===== config.mk =====
export PLATFORM = asap7
export DESIGN_NAME = load_store_unit
export DESIGN_NICKNAME = d
export VERILOG_FILES = /design/src/rtl/load_store_unit.sv
export SDC_FILE = /design/constraint.sdc
export NUM_CORES = 1
export LEC_CHECK = 0
export BUFFER_PORTS_ARGS = -buffer_cell BUFx2_ASAP7_75t_R
export CELL_PAD_IN_SITES_DETAIL_PLACEMENT = 1
export CELL_PAD_IN_SITES_GLOBAL_PLACEMENT = 1
export CORE_MARGIN = 1
export CORE_UTILIZATION = 40
export CORNER = TC
export CTS_CLUSTER_DIAMETER = 15
export DETAILED_ROUTE_END_ITERATION = 8
export PLACE_DENSITY = 0.81
export SYNTH_ARGS = -nofsm -noshare
export SYNTH_HDL_FRONTEND = slang
export SYNTH_SLANG_ARGS = --single-unit

===== constraint.sdc =====
# times in ps, capacitances in fF
create_clock -name clk -period 340 [get_ports clk]
set_input_delay 68 -clock clk [delete_from_list [all_inputs] [get_ports clk]]
set_output_delay 68 -clock clk [all_outputs]
set_load 5 [all_outputs]

===== src/rtl/load_store_unit.sv =====
// Load/store unit: decodes a decode/execute result, issues one data-memory access
// at a time, and writes ALU or extended load results to the register file.
// Optional: define MISALIGN_CHECK_EN to trap misaligned halfword/word accesses.
module load_store_unit #(
  parameter logic [6:0] OP_LOAD  = 7'b0000011,
  parameter logic [6:0] OP_STORE = 7'b0100011
) (
  input  logic        clk,
  input  logic        rst,
  input  logic        in_valid,
  output logic        in_ready,
  input  logic [6:0]  opcode,
  input  logic [2:0]  func3,
  input  logic        wb_reg,
  input  logic [4:0]  rd_num,
  input  logic [31:0] rd_data,
  input  logic [31:0] store_data,
  output logic        dmem_req,
  output logic        dmem_we,
  output logic [31:0] dmem_addr,
  output logic [3:0]  dmem_be,
  output logic [31:0] dmem_wdata,
  input  logic        dmem_gnt,
  input  logic        dmem_rvalid,
  input  logic [31:0] dmem_rdata,
  output logic        rf_we,
  output logic [4:0]  rf_waddr,
  output logic [31:0] rf_wdata,
  output logic        misalign_err
);

  typedef enum logic [1:0] {IDLE, REQ, WAIT} state_t;

  localparam logic [2:0] F3_B  = 3'b000;
  localparam logic [2:0] F3_H  = 3'b001;
  localparam logic [2:0] F3_BU = 3'b100;
  localparam logic [2:0] F3_HU = 3'b101;

  state_t      state;
  logic [2:0]  ld_func3;
  logic [1:0]  ld_off;
  logic [4:0]  ld_rd;
  logic        ld_wb;

  logic        take;
  logic        is_load;
  logic        is_store;
  logic        is_mem;
  logic [1:0]  off;
  logic        rf_en;
  logic        mis;
  logic [3:0]  req_be;
  logic [31:0] req_wdata;

  // Stores: byte/halfword lanes are selected by the low address bits and the
  // data is replicated so the memory can pick any lane; anything else is a word.
  function automatic logic [3:0] store_be(input logic [2:0] f3, input logic [1:0] a);
    logic [3:0] be;
    case (f3)
      F3_B:    be = 4'b0001 << a;
      F3_H:    be = a[1] ? 4'b1100 : 4'b0011;
      default: be = 4'b1111;
    endcase
    return be;
  endfunction

  function automatic logic [31:0] store_lanes(input logic [2:0] f3, input logic [31:0] d);
    logic [31:0] w;
    case (f3)
      F3_B:    w = {4{d[7:0]}};
      F3_H:    w = {2{d[15:0]}};
      default: w = d;
    endcase
    return w;
  endfunction

  function automatic logic [31:0] load_extend(input logic [2:0] f3, input logic [1:0] a,
                                              input logic [31:0] w);
    logic [7:0]  b;
    logic [15:0] h;
    logic [31:0] r;
    b = w[8*a +: 8];
    h = a[1] ? w[31:16] : w[15:0];
    case (f3)
      F3_B:    r = {{24{b[7]}}, b};
      F3_BU:   r = {24'd0, b};
      F3_H:    r = {{16{h[15]}}, h};
      F3_HU:   r = {16'd0, h};
      default: r = w;
    endcase
    return r;
  endfunction

`ifdef MISALIGN_CHECK_EN
  function automatic logic misaligned(input logic ld, input logic [2:0] f3, input logic [1:0] a);
    logic half;
    logic word;
    half = ld ? (f3 == F3_H || f3 == F3_HU) : (f3 == F3_H);
    word = ld ? !(f3 == F3_B || f3 == F3_BU || f3 == F3_H || f3 == F3_HU)
              : !(f3 == F3_B || f3 == F3_H);
    return (half && a[0]) || (word && (a != 2'b00));
  endfunction
`endif

  assign in_ready  = (state == IDLE) && !rst;
  assign take      = in_valid && in_ready;
  assign is_load   = (opcode == OP_LOAD);
  assign is_store  = (opcode == OP_STORE);
  assign is_mem    = is_load || is_store;
  assign off       = rd_data[1:0];
  assign rf_en     = wb_reg && (rd_num != 5'd0);
  assign req_be    = is_store ? store_be(func3, off) : 4'b1111;
  assign req_wdata = is_store ? store_lanes(func3, store_data) : 32'd0;

`ifdef MISALIGN_CHECK_EN
  assign mis = misaligned(is_load, func3, off);
`else
  assign mis = 1'b0;
  assign misalign_err = 1'b0;
`endif

  // NOTE: every register here is assigned with <= so all state updates see the
  // values from before the edge; mixing in = would make ordering matter.
  always_ff @(posedge clk) begin
    if (rst) begin
      // NOTE: the whole datapath is cleared, not just the state, because every
      // output is observable as zero during reset.
      state      <= IDLE;
      dmem_req   <= 1'b0;
      dmem_we    <= 1'b0;
      dmem_addr  <= 32'd0;
      dmem_be    <= 4'd0;
      dmem_wdata <= 32'd0;
      rf_we      <= 1'b0;
      rf_waddr   <= 5'd0;
      rf_wdata   <= 32'd0;
      ld_func3   <= 3'd0;
      ld_off     <= 2'd0;
      ld_rd      <= 5'd0;
      ld_wb      <= 1'b0;
`ifdef MISALIGN_CHECK_EN
      misalign_err <= 1'b0;
`endif
    end else begin
      rf_we <= 1'b0;
`ifdef MISALIGN_CHECK_EN
      misalign_err <= 1'b0;
`endif
      case (state)
        IDLE: begin
          if (take) begin
            if (!is_mem) begin
              rf_we    <= rf_en;
              rf_waddr <= rd_num;
              rf_wdata <= rd_data;
            end else if (mis) begin
`ifdef MISALIGN_CHECK_EN
              misalign_err <= 1'b1;
`endif
            end else begin
              state      <= REQ;
              dmem_req   <= 1'b1;
              dmem_we    <= is_store;
              dmem_addr  <= {rd_data[31:2], 2'b00};
              dmem_be    <= req_be;
              dmem_wdata <= req_wdata;
              ld_func3   <= func3;
              ld_off     <= off;
              ld_rd      <= rd_num;
              ld_wb      <= rf_en;
            end
          end
        end
        REQ: begin
          // Request fields stay frozen until the grant; a store is done once granted.
          if (dmem_gnt) begin
            dmem_req <= 1'b0;
            state    <= dmem_we ? IDLE : WAIT;
          end
        end
        WAIT: begin
          if (dmem_rvalid) begin
            state    <= IDLE;
            rf_we    <= ld_wb;
            rf_waddr <= ld_rd;
            rf_wdata <= load_extend(ld_func3, ld_off, dmem_rdata);
          end
        end
        default: state <= IDLE;
      endcase
    end
  end

endmodule


==> results of run 1 <==
[cell usage after synthesis (10+ instances only)]
cell      number  share of area [%]
NOR2x1        37                3.3
AND2x2        78                7.0
AO21x1       153                 14
OA211x2       85                 10
AO221x1       17                2.6
AO21x2        14                1.5
NAND2x1       15                1.4
DFFHQNx1     119                 36
BUFx2         64                4.8
AND4x1        26                2.7
OA21x2        10                1.1
AND3x1        19                1.7
AO22x1        16                2.2
INVx1        120                5.4
[per-stage QoR]
step                      utilization (%)  total power (uW)  instance area (um^2)
after floorplan                         -               537                  96.9
after CTS                            50.3              1210                   120
final                                50.3              1200                   120
after global placement               47.3               581                   113
after detailed placement             47.3               582                   113
after global routing                 50.3              1220                   120
[worst max path at each step]
| stage | from | endpoint | slack, ps |
|---|---|---|---|
| 2_1_floorplan | rst | in_ready | 39 |
| 3_3_place_gp | opcode[6] | dmem_wdata[20] | 22 |
| 3_5_place_dp | opcode[6] | dmem_wdata[18] | 20 |
| 4_1_cts | rst | in_ready | 32 |
| 5_1_grt | state[1] | rf_wdata[7] | 23 |
| 6_report | state[1] | rf_wdata[7] | 31 |
[state kept, by name (all words and copies together) (netlist names)]
signal and cells:
dmem_addr 30, dmem_be 4, dmem_req 1, dmem_wdata 32, dmem_we 1, ld_func3 3
ld_off 2, ld_rd 5, ld_wb 1, rf_waddr 5, rf_wdata 32, rf_we 1
state 2
[area by class of cell]
cell class,instances,area [um^2],share of cell area [%]
inverters,122,5.39,4.50
repair buffers,244,18.4,15.4
flip-flops and latches,119,34.7,28.9
clock buffers,27,6.72,5.60
tie cells,3,0.131,0.109
multi-input cells,505,50.7,42.3
well taps,114,3.32,2.77
clock inverters,5,0.539,0.450
[critical path, delay by kind of cell, from the launching register on]
family | cells | cell delay [ps]
flip-flops | 1 | 77
AO/OA/AOI/OAI | 2 | 83
AND/OR/NAND/NOR | 2 | 81
buffers and inverters | 2 | 57
[cell families (layout without fill, tap and decap cells)]
logic type / count (synthesis) / in the layout / synth area share [%]
buffers and inverters: 196 / 398 / 11.7
other: 1 / 3 / 0.0452
and+or+nand+nor: 189 / 189 / 18.0
AOI/OAI and AO/OA: 316 / 316 / 34.4
DFF: 119 / 119 / 35.8
[report_power, final]
group | internal, uW | switching, uW
sequential | 426 | 4.77
clock | 433 | 199
combinational | 64.3 | 74.1
total | 923 | 278
[layer usage]
metal,up-vias,global-route usage (%),part of all wire (%)
M7,-,0,0
M6,0,0,0
M5,0,3.15,3.9
M4,136,4.90,13
M3,668,21.2,46
M2,4539,25.2,37
M1,3231,-,-
==> out/qor.yml, run 1 <==
route:
  via_per_inst: 7.53
  dr_wl_m4_um: 380
  m3_wirelength_um: 1320
  drt-initial-drc-count: 170
  wl_um: 2880
  wl_per_cell_um: 2.52
  antenna_left: 0
  num_vias: 8574
  first_pass_iters: 6
  drc: 0
  m2_length_um: 1060
yosys:
  synth_seq_area_share_pct: 35.8
  syn_area_per_cell_um2: 0.118
  synthFlopType: "DFFHQNx1"
  synth_warnings: 1
  synth-seq-cells: 119
  ys_async_sr_fraction_pct: 0
  synthCells: 821
  synth_cell_types: 35
  syn_area_um2: 96.8
worst_hold_path:
  hold_path.class: "in -> reg"
  min_to: "dmem_addr[22]"
  min_from: "rd_data[22]"
  worstHoldPathCells: 2
timing:
  setup_viol: 0
  tightest_slew_ps: 244
  layout_setup_ws_ps: 30.6
  fin_hold_ws_ps: 17.9
  finalHoldViolations: 0
  clock.fmax_ghz: 3.23
  relSlewSlack_pct: 23.8
  slew_viol_final: 0
  fin_crit_sh_pct: 91.0
  fin_crit_ps: 309
  clock_skew_ps: 4.58
  tns_ps: 0
  rsz0062_at_grt: "no"
die:
  initial_core_util_pct: 40.6
  core_um2: 239
  ioPinCount: 227
  die_height_um: 17.6
  rows: 57
  dieArea_um2: 308
  fp.dieW_um: 17.6
clocking:
  clock_path_buffers: 2
  cts_hold_buf: 0
  clk_root_buffer_cell: "BUFx4"
  insertion_delay_ps: 84
  htree_levels: 4
  path_clk_slew_ps: 15
  clock-sinks: 119
  cts_tree: "done"
  cts_setup_buffers: 0
  cts.repair.resized: 0
  cts_buffers: 17
global_route:
  grt_pass1_vias: 8051
  grt_usage_pct: 11.1
  overflow: 0
  grt_start_max_net_pins: 129
  grt_pass1_wl_um: 4280
worst_setup_path:
  cp_common_cell: "OA21x2"
  cp_slowest_cell: "DFFHQNx1"
  regToRegSetupSlack_ps: 31
  reg2reg_depth: 6
  regToRegEndpoint: "rf_wdata[7]"
  r2r_start: "state[1]"
  cp-start-kind: "flop"
  critPathMaxFanout: 21
  crit_required_ps: 416
  crit_chain: "INVx3 -> OR4x1 -> BUFx3 -> OA21x2 -> AND2x2 -> OA21x2"
  cp.arrival_ps: 386
  end_kind: "flop"
  cp_slowest_stage_delay_ps: 77
  path_class: "reg -> reg"
final_layout:
  fin_cells: 1139
  num-fill-cells: 1735
  drive_gt1_share_pct: 46.9
  n_antenna_cell: 0
  layout_common_cells: "223 x BUFx2, 153 x AO21x1, 120 x INVx1, 119 x DFFHQNx1, 85 x OA211x2"
  nets: 1129
  synthToLayoutAreaGrowth_pct: 23.9
  final_common_cell: "BUFx2"
power_and_ir_drop:
  powerDensity_mw_per_mm2: 10000
  p_leak_uw: 0.122
  ir_drop_uv: 3660
place:
  io_buffer_count: 223
  dp_cells: 1107
  pre_cts_ws_ps: 20.5
  hpwl_um: 2110
  place_congestion: 0.586
job:
  maxCapViolCount: 0
status:
  status: "finished, final reports clean"
(Power assumes the default switching activity.)
==> run 2, diff against run 1 <==
Settings changed: SETUP_SLACK_MARGIN set to 50.0.
==> run 2 against run 1 <==
First-iteration DRC count grew 28%; global-route usage shrank 0.28 points; final cell count grew 0.44%; die area is the same; register-to-register slack gained 27 ps; largest power group unchanged; sequential share of layout area grew 0.091 points; non-clock buffer count grew 5; largest cell class unchanged; combinational power is essentially flat.
==> out/qor.yml, run 2 (synthesis gave the netlist of run 1 again) <==
status:
  status: "finished, final reports clean"
global_route:
  grt_usage_pct: 10.8
  overflow: 0
  grt_pass1_wl_um: 4180
  grt_start_max_net_pins: 129
  grt_pass1_vias: 8041
final_layout:
  reg_top3: "dmem_wdata x32, rf_wdata x32, dmem_addr x30"
  drive_gt1_share_pct: 47.7
  final_common_cell: "BUFx2"
  synthToLayoutAreaGrowth_pct: 23.6
  n_antenna_cell: 0
  nets: 1136
  layout_common_cells: "223 x BUFx2, 153 x AO21x1, 119 x INVx1, 117 x DFFHQNx1, 85 x OA211x2"
  fin_cells: 1144
  postLayoutCellArea_um2: 120
clocking:
  path_clk_slew_ps: 15
  cts_buffers: 17
  clk_root_buffer_cell: "BUFx4"
  clock_path_buffers: 2
  cts_hold_buf: 0
  clock-sinks: 119
  cts_tree: "done"
  insertion_delay_ps: 82
  htree_levels: 4
timing:
  fin_crit_sh_pct: 84.2
  fin_crit_ps: 286
  fin_hold_ws_ps: 18.8
  tns_ps: 0
  slew_viol_final: 0
  finalHoldViolations: 0
  clock_skew_ps: 4.55
  layout_setup_ws_ps: 53.7
  relSlewSlack_pct: 39.6
  setup_viol: 0
  tightest_slew_ps: 193
  clock.fmax_ghz: 3.49
  rsz0062_at_grt: "yes"
route:
  num_vias: 8504
  drt-initial-drc-count: 218
  via_per_inst: 7.43
  antenna_left: 0
  wl_um: 2830
  first_pass_iters: 5
  wl_per_cell_um: 2.47
  drc: 0
worst_setup_path:
  critical-path-top-delay-family: "flip-flops"
  cp.arrival_ps: 218
  regToRegSetupSlack_ps: 58
  r2r_start: "state[1]"
  crit_chain: "AND3x4 -> BUFx3"
  cp_slowest_cell: "DFFHQNx2"
  regToRegEndpoint: "rf_wdata[2]"
  path_class: "reg -> out"
  critPathMaxFanout: 7
  crit_buf_inv: 1
  cp-start-kind: "flop"
  end_kind: "output pin"
  reg2reg_depth: 7
  cp_slowest_stage_delay_ps: 77
  crit_required_ps: 272
power_and_ir_drop:
  ir_drop_uv: 3400
  p_leak_uw: 0.122
  powerDensity_mw_per_mm2: 9210
place:
  hpwl_um: 2080
  pre_cts_ws_ps: 17.5
  dp_cells: 1108
  io_buffer_count: 223
  place_area_um2: 113
  place_congestion: 0.588
job:
  maxCapViolCount: 0
die:
  initial_core_util_pct: 40.6
  die_height_um: 17.6
  rows: 57
  core_um2: 239
  dieArea_um2: 308
  fp.dieW_um: 17.6
  ioPinCount: 227
worst_hold_path:
  min_to: "dmem_addr[22]"
  min_from: "rd_data[22]"
  worstHoldPathCells: 2
  hold_path.class: "in -> reg"
[run 2: stage by stage]
step,util [%],total power (uW)
2_1_floorplan,-,537
3_3_place_gp,47.3,581
3_5_place_dp,47.3,582
4_1_cts,50.0,1110
5_1_grt,50.2,1130
6_report,50.2,1100
[run 2: layer usage]
metal	up-vias	global-route usage (%)	routed length, um	part of all wire [%]
M2	4514	24.0	1070	38
M6	0	0	0	0
M7	-	0	0	0
M5	0	3.76	129	4.6
M3	613	20.5	1270	45
M1	3247	-	-	-
M4	130	4.95	353	12
[run 2: worst max path at each step]
stage               slack, ps  cells past startpoint       from             end
floorplan                  55                      6        rst        in_ready
global placement           22                      7  opcode[6]  dmem_wdata[24]
detailed placement         18                      7  opcode[2]  dmem_wdata[24]
CTS                        48                      2   state[1]        in_ready
global route               46                      2   state[1]        in_ready
finish                     54                      2   state[1]        in_ready
[run 2: layout make-up]
| type | count | area, um^2 |
|---|---|---|
| fillers | 1751 | 119 |
| multi-input cells | 507 | 51.1 |
| flip-flops and latches | 119 | 34.7 |
| repair buffers | 249 | 19.0 |
| clock buffers | 28 | 5.83 |
| inverters | 122 | 5.41 |
| well taps | 114 | 3.32 |
| clock inverters | 2 | 0.146 |
| tie cells | 3 | 0.131 |
[run 2: what timing repair did]
item	in CTS	in global routing
hold endpoints to repair	0	0
pin swaps	1	1
resized for setup	8	4
endpoints found under the setup margin	23	17
cloned	1	3
setup buffers	1	1
[run 2: power by group]
part | total (uW) | leakage [uW] | switching [uW] | internal, uW
clock network | 531 | 0.00887 | 175 | 356
logic | 141 | 0.0866 | 74.3 | 66.2
registers | 432 | 0.0263 | 4.67 | 427
